### src/rtl/scramble_seq_pkg.sv
// Shared constants for the scrambler job sequencer.
// Holds the FSM state encoding, default geometry and the start-acknowledge timeout.
package scramble_seq_pkg;

   localparam int DEPTH_DEF   = 32;
   localparam int AW_DEF      = 5;
   localparam int DW_DEF      = 8;
   localparam int ACK_TIMEOUT = 4;

   localparam logic [2:0] ST_RESYNC = 3'd0;
   localparam logic [2:0] ST_LOAD   = 3'd1;
   localparam logic [2:0] ST_KICK   = 3'd2;
   localparam logic [2:0] ST_ACK    = 3'd3;
   localparam logic [2:0] ST_RUN    = 3'd4;
   localparam logic [2:0] ST_DRAIN  = 3'd5;

   typedef enum logic [2:0] {
      S_RESYNC = ST_RESYNC,
      S_LOAD   = ST_LOAD,
      S_KICK   = ST_KICK,
      S_ACK    = ST_ACK,
      S_RUN    = ST_RUN,
      S_DRAIN  = ST_DRAIN
   } seq_state_t;

endpackage

### src/rtl/seq_out_stage.sv
// Output register of the job sequencer: pulls regfile bytes while draining, tracks the last flag.
// Latency: one cycle from a read-address cycle to out_valid; sustains one byte per cycle.
// Backpressure: out_ready=0 freezes out_data/out_last and stops further regfile reads.
module seq_out_stage
#(
   parameter int DW = 8
)
(
   input  logic          clk,
   input  logic          rst,
   input  logic          drain,
   input  logic [DW-1:0] rd_data,
   input  logic          rd_last,
   output logic          ld_take,
   output logic          last_hs,
   output logic          out_valid,
   output logic [DW-1:0] out_data,
   output logic          out_last,
   input  logic          out_ready
);

   // Set once the final byte of the job sits in the register; no more reads after that.
   logic ld_done;

   assign ld_take = drain && !ld_done && (!out_valid || out_ready);
   assign last_hs = out_valid && out_ready && out_last;

   always_ff @(posedge clk) begin
      if (rst) begin
         out_valid <= 1'b0;
         out_data  <= '0;
         out_last  <= 1'b0;
         ld_done   <= 1'b0;
      end else begin
         if (ld_take) begin
            out_valid <= 1'b1;
            out_data  <= rd_data;
            out_last  <= rd_last;
         end else if (out_ready) begin
            out_valid <= 1'b0;
            out_last  <= 1'b0;
         end
         if (last_hs)
            ld_done <= 1'b0;
         else if (ld_take && rd_last)
            ld_done <= 1'b1;
      end
   end

endmodule

### src/rtl/scramble_job_seq.sv
// Job sequencer: loads 1..DEPTH bytes into the scrambler regfile, launches it, streams results.
// Latency: write in the handshake cycle, start 1 cycle after close, first output 1 cycle into DRAIN.
// Backpressure: in_ready only in LOAD; output stalls hold data. Optional bypass port: SEQ_BYPASS_EN.
module scramble_job_seq
   import scramble_seq_pkg::*;
#(
   parameter int DEPTH = DEPTH_DEF,
   parameter int AW    = AW_DEF,
   parameter int DW    = DW_DEF
)
(
   input  logic          clk,
   input  logic          rst,
   input  logic          in_valid,
   input  logic [DW-1:0] in_data,
   input  logic          in_last,
   output logic          in_ready,
`ifdef SEQ_BYPASS_EN
   input  logic          bypass,
`endif
   output logic          out_valid,
   output logic [DW-1:0] out_data,
   output logic          out_last,
   input  logic          out_ready,
   output logic          scr_start,
   output logic [AW-1:0] scr_len_1,
   input  logic          scr_busy,
   output logic [AW-1:0] usr_r_addr,
   output logic [AW-1:0] usr_w_addr,
   output logic [DW-1:0] usr_din,
   output logic          usr_wr_en,
   input  logic [DW-1:0] scr_dout,
   output logic          job_done,
   output logic          err_trunc,
   output logic          err_nostart
);

   localparam int ACW = $clog2(ACK_TIMEOUT);

   seq_state_t     state;
   logic [AW-1:0]  w_ptr;
   logic [AW-1:0]  r_ptr;
   logic [ACW-1:0] ack_cnt;

   logic in_hs;
   logic at_end;
   logic close;
   logic skip_scr;
   logic drain;
   logic ld_take;
   logic last_hs;

   assign in_hs  = in_valid && in_ready;
   assign at_end = (w_ptr == AW'(DEPTH - 1));
   assign close  = in_hs && (in_last || at_end);
   assign drain  = (state == S_DRAIN);

   // w_ptr still holds the closing byte's index here, so zero means a one-byte job.
`ifdef SEQ_BYPASS_EN
   assign skip_scr = (w_ptr == '0) || bypass;
`else
   assign skip_scr = (w_ptr == '0);
`endif

   assign usr_wr_en  = in_hs;
   assign usr_w_addr = w_ptr;
   assign usr_din    = in_hs ? in_data : '0;
   assign usr_r_addr = r_ptr;

   seq_out_stage #(.DW(DW)) u_out (
      .clk       (clk),
      .rst       (rst),
      .drain     (drain),
      .rd_data   (scr_dout),
      .rd_last   (r_ptr == scr_len_1),
      .ld_take   (ld_take),
      .last_hs   (last_hs),
      .out_valid (out_valid),
      .out_data  (out_data),
      .out_last  (out_last),
      .out_ready (out_ready)
   );

   always_ff @(posedge clk) begin
      if (rst) begin
         state       <= S_RESYNC;
         w_ptr       <= '0;
         r_ptr       <= '0;
         ack_cnt     <= '0;
         scr_len_1   <= '0;
         in_ready    <= 1'b0;
         scr_start   <= 1'b0;
         job_done    <= 1'b0;
         err_trunc   <= 1'b0;
         err_nostart <= 1'b0;
      end else begin
         scr_start <= 1'b0;
         job_done  <= 1'b0;
         case (state)
            // A reset can land mid-scramble; the regfile is not ours until busy drops.
            S_RESYNC: begin
               if (!scr_busy) begin
                  state    <= S_LOAD;
                  in_ready <= 1'b1;
               end
            end
            S_LOAD: begin
               if (close) begin
                  w_ptr     <= '0;
                  scr_len_1 <= w_ptr;
                  in_ready  <= 1'b0;
                  if (!in_last)
                     err_trunc <= 1'b1;
                  if (skip_scr) begin
                     state <= S_DRAIN;
                  end else begin
                     state     <= S_KICK;
                     scr_start <= 1'b1;
                  end
               end else if (in_hs) begin
                  w_ptr <= w_ptr + 1'b1;
               end
            end
            S_KICK: begin
               state   <= S_ACK;
               ack_cnt <= '0;
            end
            S_ACK: begin
               if (scr_busy) begin
                  state <= S_RUN;
               end else if (ack_cnt == ACW'(ACK_TIMEOUT - 1)) begin
                  state       <= S_DRAIN;
                  err_nostart <= 1'b1;
               end else begin
                  ack_cnt <= ack_cnt + 1'b1;
               end
            end
            S_RUN: begin
               if (!scr_busy)
                  state <= S_DRAIN;
            end
            S_DRAIN: begin
               if (ld_take)
                  r_ptr <= r_ptr + 1'b1;
               if (last_hs) begin
                  r_ptr    <= '0;
                  job_done <= 1'b1;
                  in_ready <= 1'b1;
                  state    <= S_LOAD;
               end
            end
            default: state <= S_RESYNC;
         endcase
      end
   end

endmodule

### config.mk
export PLATFORM = asap7
export DESIGN_NAME = scramble_job_seq
export DESIGN_NICKNAME = d
export VERILOG_FILES = /design/src/rtl/scramble_seq_pkg.sv /design/src/rtl/seq_out_stage.sv /design/src/rtl/scramble_job_seq.sv
export SDC_FILE = /design/constraint.sdc
export NUM_CORES = 1
export LEC_CHECK = 0
export ABC_AREA = 1
export BUFFER_PORTS_ARGS = -buffer_cell BUFx2_ASAP7_75t_R
export CAP_MARGIN = 20
export CORE_UTILIZATION = 45
export CORNER = BC
export DETAILED_ROUTE_END_ITERATION = 12
export PLACE_DENSITY_LB_ADDON = 0.15
export SETUP_SLACK_MARGIN = 2.0
export SLEW_MARGIN = 0
export SYNTH_ARGS = -nofsm -noshare
export SYNTH_HDL_FRONTEND = slang
export SYNTH_SLANG_ARGS = --single-unit
### constraint.sdc
# times in ps, capacitances in fF
create_clock -name clk -period 315 [get_ports clk]
set_input_delay 31.5 -clock clk [delete_from_list [all_inputs] [get_ports clk]]
set_output_delay 31.5 -clock clk [all_outputs]
set_load 2 [all_outputs]
After elaboration in Yosys (flattened, before gate mapping)
Index checks and enable logic that the tools add are counted.
{"block": "classes", "addsub": 3, "eq_ne": 15, "muxes": 25, "bitwise": 5, "n_reduce_logical": 29}
{"op": "$mux W3", "n": 7}
{"op": "$mux W5", "n": 4}
{"op": "$pmux W3 S6", "n": 1}
{"op": "$ne A2 B2 Y1 const B", "n": 6}
{"op": "$add A5 B1 Y5 const B", "n": 2}
{"op": "$reduce_and A3 Y1", "n": 3}
{"op": "$mux W1", "n": 8}
{"op": "$mux W8", "n": 1}
{"op": "$reduce_bool A2 Y1", "n": 4}
{"op": "$logic_and A1 B1 Y1", "n": 7}
{"op": "$eq A3 B2 Y1 const B", "n": 2}
{"op": "$eq A3 B3 Y1 const B", "n": 2}
{"op": "$reduce_and A2 Y1", "n": 3}
{"op": "$eq A5 B5 Y1", "n": 1}
{"op": "$eq A5 B5 Y1 const B", "n": 1}
{"op": "$logic_not A5 Y1", "n": 1}
{"op": "$not A1 Y1", "n": 5}
{"op": "$reduce_and A5 Y1", "n": 1}
{"op": "$mux W2", "n": 2}
{"op": "$pmux W2 S2", "n": 1}
{"op": "$reduce_and A4 Y1", "n": 1}
{"op": "$reduce_or A2 Y1", "n": 2}
{"op": "$eq A3 B1 Y1 const B", "n": 1}
{"op": "$logic_not A3 Y1", "n": 1}
{"op": "8 further kinds", "n": 10}
{"block": "word_totals", "regBits": 36, "in_bits": 22, "out_inout_bits": 39, "elab_cells": 91}

Longest topological paths before layout
Gate-level depths: netlist of the first run.
{"block": "logic_depth", "depth_word": 5, "depth_mapped": 8, "depth_no_buf": 8}

By module
A second synthesis of the first run with hierarchy kept.
{"block": "unflattened", "cells_unflattened": 248, "area_unflattened_um2": 30.181}
{"mod": "scramble_job_seq", "n_inst": 1, "cells_each": 187, "area_per_inst_um2": 22.162, "seq_area_each_um2": 7.290}
{"mod": "seq_out_stage", "n_inst": 1, "cells_each": 61, "area_per_inst_um2": 8.019, "seq_area_each_um2": 3.208}

Least setup slack after synthesis of the first run
OpenSTA, ideal clock, no wires.
{"block": "synth_path", "path_type": "flip-flop to flip-flop", "startpoint": "reg state[2]", "endpoint": "reg r_ptr[1], in the netlist usr_r_addr[1]", "setup_time_ps": 15.3, "arrival_time_ps": 161.3, "required_time_ps": 299.7, "slack_ps": 138.4, "path_stages_with_launch": 8, "n_path_buf": 0, "period_less_slack_ps": 176.6, "path_cell_list": "DFFHQNx1 > INVx2 > AND3x2 > INVx2 > AO21x2 > OR2x2 > AND2x4 > NOR2x2"}
{"block": "synth_via", "elab_chain_cells": 5}
{"element": "start, declared", "line_no": "scramble_job_seq.sv:40", "source": "seq_state_t state;"}
{"element": "start signal, assigned", "line_no": "scramble_job_seq.sv:86", "source": "state <= S_RESYNC;"}
{"element": "start signal, assigned", "line_no": "scramble_job_seq.sv:103", "source": "state <= S_LOAD;"}
{"element": "start signal, assigned", "line_no": "scramble_job_seq.sv:115", "source": "state <= S_DRAIN;"}
{"element": "$eq A3 B3 Y1 *", "line_no": "scramble_job_seq.sv:56, scramble_job_seq.sv:99"}
{"element": "$logic_and A1 B1 Y1 (2 in series)", "line_no": "seq_out_stage.sv:25", "source": "assign ld_take = drain && !ld_done && (!out_valid || out_ready);"}
{"element": "$reduce_bool A2 Y1 (no line)"}
{"element": "$reduce_and A2 Y1 (no line) *"}
{"element": "end signal, assigned", "line_no": "scramble_job_seq.sv:144", "source": "r_ptr <= r_ptr + 1'b1;"}
{"element": "end, declared", "line_no": "scramble_job_seq.sv:42", "source": "logic [AW-1:0] r_ptr;"}
Mark *: on every way between the ends. The rest lies on a longest branch, timed or not.
A chain may end at the register's enable or synchronous reset.

Worst setup path after layout of the first run
{"block": "layout_path", "startpoint": "reg state[2]", "endpoint": "reg r_ptr[4], in the netlist usr_r_addr[4]"}
The elaborated chain is that of the path after synthesis.

==> results of run 1 <==
-- Yosys cell counts --
library cell / n / area share, %
AO221x1: 1 / 0.50
OAI21x1: 7 / 2.8
BUFx6f: 1 / 0.50
INVx4: 2 / 0.60
NOR2x2: 2 / 1.0
NAND2x1: 13 / 3.9
OA21x2: 29 / 10
BUFx3: 2 / 0.60
OR3x1: 3 / 0.91
NAND3x1: 5 / 2.8
INVx1: 33 / 5.0
AND2x4: 4 / 2.0
AO21x1: 6 / 1.8
AND3x1: 16 / 4.8
NAND2x2: 3 / 1.5
AND3x2: 3 / 1.1
BUFx4f: 1 / 0.40
XNOR2x2: 5 / 2.8
XOR2x2: 3 / 1.7
AOI21x1: 11 / 4.4
INVx2: 11 / 2.2
DFFHQNx1: 36 / 36
OR4x1: 3 / 1.1
INVx3: 3 / 0.76
AO21x2: 2 / 0.70
AND4x1: 1 / 0.35
OR2x2: 2 / 0.60
AND2x2: 5 / 1.5
NOR2x1: 13 / 3.9
BUFx2: 3 / 0.76
OA211x2: 1 / 0.40
AND3x4: 3 / 2.1
-- flip-flops by register name, indices dropped and copies added (netlist names) --
| register | flops |
|---|---|
| in_ready | 1 |
| u_out.out_last | 1 |
| usr_w_addr | 5 |
| err_nostart | 1 |
| scr_start | 1 |
| u_out.out_valid | 1 |
| err_trunc | 1 |
| scr_len_1 | 5 |
| u_out.ld_done | 1 |
| u_out.out_data | 8 |
| ack_cnt | 2 |
| usr_r_addr | 5 |
| state | 3 |
| job_done | 1 |
-- layout make-up --
type / count / area share, %
Tap cell: 58 / 4.83
Multi-Input combinational cell: 141 / 43.8
Clock buffer: 8 / 1.79
Sequential cell: 36 / 30.0
Inverter: 49 / 7.08
Timing Repair Buffer: 60 / 12.5
-- routing by layer --
metal	vias to the layer above	global-route usage (%)	wire (microns)
M1	860	-	-
M2	1012	14.2	200
M3	100	12.5	239
M4	47	3.18	46
M5	0	2.85	31
M6	0	0	0
M7	-	0	0
-- power groups by stage --
stage          Combinational [mW]  Clock [mW]  Sequential (mW)
6_report                   0.0706      0.0939            0.185
4_1_cts                    0.0711      0.0956            0.185
3_5_place_dp               0.0709           0            0.192
3_3_place_gp               0.0707           0            0.192
5_1_grt                    0.0740       0.100            0.185
2_1_floorplan              0.0559           0            0.191
-- cells by family (layout without fill, tap and decap cells) --
logic type | count (synthesis) | in the layout
and+or+nand+nor | 76 | 76
DFF | 36 | 36
AOI/OAI and AO/OA | 57 | 57
xor gates and xnor gates | 8 | 8
buffers and inverters | 56 | 117
-- worst paths after layout --
check                                                 endpoint                  startpoint  cells after the start  slack (ps)
worst max-delay path                usr_r_addr[4]$_SDFFE_PP0P_       state[2]$_SDFFE_PP0P_                      6         126
worst min-delay path            u_out.out_data[1]$_SDFFE_PP0P_                 scr_dout[1]                      2           6
worst min register to register      u_out.ld_done$_SDFFE_PP0P_  u_out.ld_done$_SDFFE_PP0P_                      1          37
worst max register to register      usr_r_addr[4]$_SDFFE_PP0P_       state[2]$_SDFFE_PP0P_                      6         126
-- per-stage QoR --
step                hold slack, ps  cell area (sq um)  total power, mW  std cells  util [%]
finish                        5.75               35.0            0.349        352      55.9
global route                  3.30               35.0            0.359        352      55.9
CTS                           4.76               35.0            0.351        352      55.9
detailed placement            36.3               34.4            0.263        344      54.9
global placement              36.0               34.4            0.263        344      54.9
floorplan                     35.1               29.0            0.247        233         -
==> flow_metrics.py, run 1 <==
metrics = {
    "yosys": {
        "synthAdderAreaFrac_pct": 0,
        "syn_nets": 255,
        "synth_area_sq_um": 29.0,
        "synth_seq_area_share_pct": 36.3,
        "synth_xor_area_share_pct": 4.43,
        "synth_area_per_cell_sq_um": 0.124,
        "synth-simple-area-share_pct": 27.6,
        "synth_comb_area_leader": "simple AND/OR/NAND/NOR gates",
        "yosys_warnings": 1,
        "ys_ff_latch": 36,
        "ys_types": 32,
        "syn_inst": 233,
        "synth_compound_area_share_pct": 20.9,
    },
    "sta": {
        "fmax_mhz": 5300,
        "hold_viol": 0,
        "max-slew-margin-rel_pct": 54.9,
        "final.min_clock_period_ps": 189,
        "fin_ws_ps": 126,
        "setup-violations-final": 0,
        "finalCritPeriodShare_pct": 59.9,
        "tightestPinTransition_ps": 144,
        "setup_tns_ps": 0,
        "clock-skew-final_ps": 2.75,
        "drv_slew": 0,
        "rsz0062_at_grt": "false",
    },
    "setup_path": {
        "slowest_delay_ps": 55,
        "cp_slowest_cell": "DFFHQNx1",
        "critical_path_arrival_ps": 216,
        "crit_path_frequent_cell": "INVx2",
        "worst-setup-path-type": "reg -> reg",
        "endpoint_kind": "flop",
        "crit_buf_inv": 2,
        "path_cells": "INVx2, AND3x2, AND2x4, INVx2, OR4x1, OAI21x1",
        "cp_top_family": "simple AND/OR/NAND/NOR gates",
        "worst_ep_required_time_ps": 343,
        "crit_path_max_fanout": 14,
        "critPathLaunchType": "flop",
    },
    "floorplan": {
        "die_x_microns": 10.0,
        "start_util_pct": 46.3,
        "io_pins": 61,
        "die_h_microns": 10.0,
        "row_count": 29,
        "die-area_sq_um": 100,
        "core_area_sq_um": 62.6,
    },
    "clock_network": {
        "clk_latency_ps": 38,
        "cts_setup_buffers": 0,
        "cts_resized": 0,
        "cts_root_buffer": "BUFx2",
        "cts_num_sinks": 36,
        "clockBufferDepth": 2,
        "clkTransAtPathRegs_ps": 24,
        "numCtsBuffers": 5,
        "cts_tree": "built",
        "htreeDepth": 2,
        "holdBufCountCts": 0,
    },
    "layout": {
        "regArea_sq_um": 10.5,
        "final_cell_mix": "BUFx2, DFFHQNx1, INVx1",
        "area_delta_synth_final_pct": 20.8,
        "drive_gt1_share_pct": 49.7,
        "multi_input_area_sq_um": 15.3,
        "layout.nets": 315,
        "fill_cells": 370,
        "final_common_cell": "BUFx2",
        "n_antenna_cell": 0,
    },
    "power_and_ir_drop": {
        "p_sw_share_pct": 28.7,
        "seqPwrFrac_pct": 52.9,
        "power.share.combinational_pct": 20.2,
        "p_int_uw": 249,
        "powerDensity_nw_per_um2": 9980,
        "p_switching_uw": 100,
        "ir_worst_vdd_mv": 2.24,
        "power_frac_clock_pct": 26.9,
        "p_leak_nw": 23.3,
    },
    "routing": {
        "wl_per_cell_microns": 1.47,
        "postRouteAntennaNets": 0,
        "vias": 2019,
        "viasPerCell": 5.74,
        "drtIter0Drc": 27,
        "drt-total-wl_microns": 517,
        "drc": 0,
        "first_pass_iters": 2,
    },
    "global_routing": {
        "track_usage_pct": 6.68,
        "grt_pass1_vias": 2036,
        "grt_overflow": 0,
        "grt_first_pass_wirelength_microns": 859,
        "grt_max_degree": 26,
    },
    "place": {
        "portBuffers": 60,
        "gp_congestion": 0.545,
        "hpwl_microns": 429,
        "pre_cts_ws_ps": 124,
    },
    "status": {
        "outcome": "finished, final reports clean",
    },
    "min_path": {
        "hold_path.class": "in -> reg",
    },
    "flow_run": {
        "cap_violations": 0,
    },
}
No activity file was read; power rests on OpenSTA's default activity.
==> run 2: changes to the inputs <==
==> constraint.sdc (replaced) <==
# times in ps, capacitances in fF
create_clock -name clk -period 194 [get_ports clk]
set_input_delay 19.4 -clock clk [delete_from_list [all_inputs] [get_ports clk]]
set_output_delay 19.4 -clock clk [all_outputs]
set_load 2 [all_outputs]
==> run 2 against run 1 <==
Effect of this change:
- register-to-register slack got worse by 110 ps
- design area increased by 4.8%
- combinational power increased by 77%
- maximum frequency grew 6.4%
- non-clock buffer count rose by 16
- highest routed layer unchanged
==> flow_metrics.py, run 2 (synthesis results as in run 1) <==
metrics = {
    "status": {
        "outcome": "finished, final reports clean",
    },
    "place": {
        "portBuffers": 60,
        "gp_congestion": 0.554,
        "hpwl_microns": 433,
    },
    "sta": {
        "setup-violations-final": 0,
        "tightestPinTransition_ps": 49.6,
        "finalCritPeriodShare_pct": 91.4,
        "rsz0062_at_grt": "false",
        "max-slew-margin-rel_pct": 84.5,
        "clock-skew-final_ps": 3.50,
        "fmax_mhz": 5640,
        "setup_tns_ps": 0,
        "drv_slew": 0,
        "hold_viol": 0,
        "final.min_clock_period_ps": 177,
    },
    "floorplan": {
        "die-area_sq_um": 100,
        "start_util_pct": 46.3,
        "die_x_microns": 10.0,
        "die_h_microns": 10.0,
        "io_pins": 61,
        "core_area_sq_um": 62.6,
        "row_count": 29,
    },
    "clock_network": {
        "clk_latency_ps": 39,
        "htreeDepth": 2,
        "numCtsBuffers": 5,
        "cts_root_buffer": "BUFx2",
        "clkTransAtPathRegs_ps": 26,
        "holdBufCountCts": 10,
        "cts_num_sinks": 36,
        "cts_resized": 0,
        "cts_tree": "built",
        "cts_setup_buffers": 0,
        "clockBufferDepth": 2,
    },
    "power_and_ir_drop": {
        "p_sw_share_pct": 26.6,
        "p_int_uw": 472,
        "ir_worst_vdd_mv": 5.04,
        "powerDensity_nw_per_um2": 17600,
        "seqPwrFrac_pct": 46.4,
        "power.share.combinational_pct": 19.4,
        "p_switching_uw": 171,
        "power_frac_clock_pct": 34.3,
        "p_leak_nw": 25.0,
    },
    "min_path": {
        "hold_end": "u_out.out_data[3]$_SDFFE_PP0P_",
        "whs_path_depth": 3,
        "hp-start": "scr_dout[3]",
        "hold_path.class": "in -> reg",
    },
    "layout": {
        "area_delta_synth_final_pct": 26.6,
        "final_common_cell": "BUFx2",
        "largest_reg_flops": 8,
        "final_cell_mix": "BUFx2, DFFHQNx1, INVx1",
        "n_antenna_cell": 0,
        "top_register": "u_out.out_data",
        "utilization_pct": 58.6,
        "layout.nets": 331,
        "drive_gt1_share_pct": 52.3,
    },
    "setup_path": {
        "endpoint_kind": "flop",
        "worstReg2RegEnd": "usr_w_addr[0]$_SDFFE_PP0P_",
        "worst_ep_required_time_ps": 226,
        "worst-setup-path-type": "reg -> reg",
        "r2r_cells": 6,
        "critical_path_arrival_ps": 209,
        "reg2reg_slack_ps": 17,
        "r2r-start": "state[1]$_SDFFE_PP0P_",
        "critPathLaunchType": "flop",
        "crit_path_max_fanout": 7,
    },
    "routing": {
        "wl_per_cell_microns": 1.48,
        "drt-total-wl_microns": 543,
        "postRouteAntennaNets": 0,
        "vias": 2126,
        "drtIter0Drc": 34,
        "viasPerCell": 5.78,
        "first_pass_iters": 2,
        "drc": 0,
    },
    "global_routing": {
        "grt_first_pass_wirelength_microns": 896,
        "grt_overflow": 0,
        "grt_pass1_vias": 2107,
        "track_usage_pct": 6.91,
        "grt_max_degree": 21,
    },
    "flow_run": {
        "cap_violations": 0,
    },
}
run 2: cell types whose count changed in the layout (fill, tap and decap cells not counted):
| cell | delta |
|---|---|
| BUFx6f | +1 |
| BUFx24 | +1 |
| BUFx3 | +5 |
| BUFx2 | +9 |
run 2: worst max-delay path by stage:
stage                          startpoint                         end  slack, ps  cells after the start
detailed placement  state[1]$_SDFFE_PP0P_  usr_w_addr[2]$_SDFFE_PP0P_         15                      6
finish              state[1]$_SDFFE_PP0P_  usr_w_addr[0]$_SDFFE_PP0P_         17                      6
floorplan           state[2]$_SDFFE_PP0P_  usr_r_addr[1]$_SDFFE_PP0P_         17                      7
CTS                 state[1]$_SDFFE_PP0P_  usr_w_addr[0]$_SDFFE_PP0P_         17                      6
global route        state[1]$_SDFFE_PP0P_  usr_w_addr[0]$_SDFFE_PP0P_         12                      6
global placement    state[1]$_SDFFE_PP0P_  usr_w_addr[2]$_SDFFE_PP0P_         16                      6
run 2: cell type report:
| class | count | area [sq um] |
|---|---|---|
| Fill cell | 370 | 25.9 |
| Inverter | 49 | 2.48 |
| Timing Repair Buffer | 76 | 5.69 |
| Clock buffer | 8 | 0.991 |
| Sequential cell | 36 | 10.5 |
| Multi-Input combinational cell | 141 | 15.3 |
| Tap cell | 58 | 1.69 |
run 2: power by group through the flow:
stage | clock network [mW] | logic, mW | registers [mW]
CTS | 0.224 | 0.125 | 0.299
global placement | 0 | 0.121 | 0.310
finish | 0.220 | 0.125 | 0.298
detailed placement | 0 | 0.121 | 0.310
floorplan | 0 | 0.0907 | 0.310
global route | 0.230 | 0.130 | 0.299
run 2: worst max-delay path, stage by stage (launching register included):
cell	delay [ps]
DFFHQNx1	58
AND3x4	35
NAND2x2	13
INVx3	9
NAND2x2	14
AND2x4	20
AND3x4	19
run 2: per-layer routing:
metal	vias up	share of wire, %	wire length (microns)	global-route usage (%)
M1	892	-	-	-
M2	1075	40	216	14.9
M3	112	44	240	12.4
M4	47	8.3	45	3.14
M5	0	7.6	41	3.57
M6	0	0	0	0
M7	-	0	0	0
run 2: stage by stage:
step	setup slack [ps]	power, mW	std cells	area, sq um	hold slack [ps]
6_report	16.8	0.644	368	36.7	4.62
5_1_grt	12.1	0.660	368	36.7	1.77
4_1_cts	16.7	0.647	368	36.7	3.18
3_5_place_dp	14.9	0.431	350	34.9	36.5
3_3_place_gp	16.3	0.431	350	34.9	36.1
2_1_floorplan	17.4	0.401	233	29.0	25.0
==> run 3: changes to the inputs <==
==> constraint.sdc (replaced) <==
# times in ps, capacitances in fF
create_clock -name clk -period 150 [get_ports clk]
set_input_delay 15 -clock clk [delete_from_list [all_inputs] [get_ports clk]]
set_output_delay 15 -clock clk [all_outputs]
set_load 2 [all_outputs]
==> run 3 against run 2 <==
Effect of this change:
- the run now ends with negative setup slack unresolved
- sequential share of layout area down 4.1 points
- count of clock-buffer cells in the layout down 1
- register-to-register slack worse by 30 ps
- total power up 42%
- die area unchanged
- critical path type unchanged
==> flow_metrics.py, run 3 (synthesis results as in run 1) <==
metrics = {
    "min_path": {
        "hold_end": "u_out.out_last$_SDFFE_PP0P_",
        "whs_path_depth": 4,
        "hp-start": "out_ready",
        "hold_path.class": "in -> reg",
    },
    "status": {
        "violations": "negative setup slack",
        "outcome": "complete, but fails checks",
    },
    "routing": {
        "drt-total-wl_microns": 619,
        "viasPerCell": 5.62,
        "vias": 2371,
        "first_pass_iters": 3,
        "postRouteAntennaNets": 0,
        "drc": 0,
        "wl_per_cell_microns": 1.47,
        "drtIter0Drc": 19,
    },
    "clock_network": {
        "clockBufferDepth": 2,
        "htreeDepth": 2,
        "cts_tree": "built",
        "clk_latency_ps": 39,
        "cts_root_buffer": "BUFx2",
        "clkTransAtPathRegs_ps": 27,
        "numCtsBuffers": 5,
        "cts_num_sinks": 36,
    },
    "place": {
        "gp_congestion": 0.570,
        "pre_cts_ws_ps": -13.2,
        "hpwl_microns": 470,
        "placed_area_sq_um": 38.6,
        "portBuffers": 60,
        "placedCellCount": 387,
    },
    "setup_path": {
        "worstReg2RegEnd": "usr_r_addr[1]$_SDFFE_PP0P_",
        "r2r_cells": 7,
        "crit_path_max_fanout": 4,
        "cp_slowest_cell": "DFFHQNx1",
        "path_cells": "BUFx3, AND3x4, INVx3, AO21x2, OR2x2, AND2x4, NOR2x2",
        "slowest_delay_ps": 47,
        "crit_buf_inv": 2,
        "worst_ep_required_time_ps": 181,
        "worst-setup-path-type": "reg -> reg",
        "critPathLaunchType": "flop",
        "reg2reg_slack_ps": -13,
        "critical_path_arrival_ps": 195,
        "r2r-start": "state[1]$_SDFFE_PP0P_",
        "endpoint_kind": "flop",
        "cp_top_family": "simple AND/OR/NAND/NOR gates",
    },
    "sta": {
        "clock-skew-final_ps": 3.03,
        "max-slew-margin-rel_pct": 87.6,
        "setup-violations-final": 40,
        "hold_viol": 0,
        "setup_tns_ps": -292,
        "final.min_clock_period_ps": 163,
        "rsz0062_at_grt": "true",
        "finalCritPeriodShare_pct": 109,
        "tightestPinTransition_ps": 39.6,
        "fmax_mhz": 6120,
        "fin_ws_ps": -13.4,
        "hold_ws_ps": 7.48,
        "drv_slew": 0,
    },
    "layout": {
        "drive_gt1_share_pct": 61.3,
        "regArea_sq_um": 10.5,
        "n_antenna_cell": 0,
        "layout.nets": 385,
        "design_area_sq_um": 42.8,
        "largest_reg_flops": 8,
        "fill_cells": 340,
        "final_cell_mix": "BUFx2, BUFx3, DFFHQNx1",
        "layoutNonFillerInstCount": 422,
        "final_common_cell": "BUFx2",
        "multi_input_area_sq_um": 15.9,
        "utilization_pct": 68.4,
        "area_delta_synth_final_pct": 47.8,
        "top_register": "u_out.out_data",
    },
    "global_routing": {
        "grt_first_pass_wirelength_microns": 1040,
        "grt_pass1_vias": 2362,
        "grt_overflow": 0,
        "grt_max_degree": 26,
        "track_usage_pct": 8.08,
    },
    "floorplan": {
        "die_h_microns": 10.0,
        "die-area_sq_um": 100,
        "row_count": 29,
        "die_x_microns": 10.0,
        "start_util_pct": 46.3,
        "io_pins": 61,
        "core_area_sq_um": 62.6,
    },
    "power_and_ir_drop": {
        "p_leak_nw": 32.9,
        "powerDensity_nw_per_um2": 21400,
        "power_uw": 915,
        "ir_worst_vdd_mv": 8.30,
    },
    "flow_run": {
        "cap_violations": 0,
    },
}
## run 3: changes by cell type in the layout (fill, tap and decap cells not counted), sizes merged
cell and delta:
BUF +52, INV +1, AND2 +1
## run 3: layer usage
metal,global-route usage (%),vias up,wire length (microns)
M1,-,1000,-
M2,17.3,1210,241
M3,15.9,113,288
M4,3.22,48,51
M5,3.06,0,37
M6,0,0,0
M7,0,-,0
## run 3: worst max-delay path by stage
stage / startpoint / depth (start not counted) / end / slack [ps]
global route: state[1]$_SDFFE_PP0P_ / 7 / usr_r_addr[1]$_SDFFE_PP0P_ / -17
global placement: state[1]$_SDFFE_PP0P_ / 7 / ack_cnt[1]$_SDFFE_PP0P_ / -11
detailed placement: state[1]$_SDFFE_PP0P_ / 7 / ack_cnt[1]$_SDFFE_PP0P_ / -13
floorplan: state[2]$_SDFFE_PP0P_ / 7 / usr_r_addr[1]$_SDFFE_PP0P_ / -20
finish: state[1]$_SDFFE_PP0P_ / 7 / usr_r_addr[1]$_SDFFE_PP0P_ / -13
CTS: state[1]$_SDFFE_PP0P_ / 7 / usr_r_addr[1]$_SDFFE_PP0P_ / -14
## run 3: timing repair
item | 4_1_cts | 5_1_grt
resized for setup | 27 | 5
cloned | 2 | 0
setup buffers | 3 | 4
endpoints found under the hold margin | 13 | 0
pin swaps | 9 | 6
endpoints found under the setup margin | 44 | 47
hold buffers | 18 | 0
## run 3: tightest hold or removal path, delay by kind of cell
family          cells  cell delay [ps]
simple gates        1               14
buf+inv             2               25
compound gates      1                6
## run 3: final cells by class
cell class | count | area share, %
Clock buffer | 7 | 2.42
Clock inverter | 1 | 0.170
Inverter | 49 | 5.99
Timing Repair Buffer | 129 | 25.7
Multi-Input combinational cell | 142 | 37.2
Sequential cell | 36 | 24.6
Tap cell | 58 | 3.95
## run 3: power by group
group,internal (mW),switching [mW]
registers,0.378,0.00805
clock network,0.182,0.135
logic,0.112,0.0998
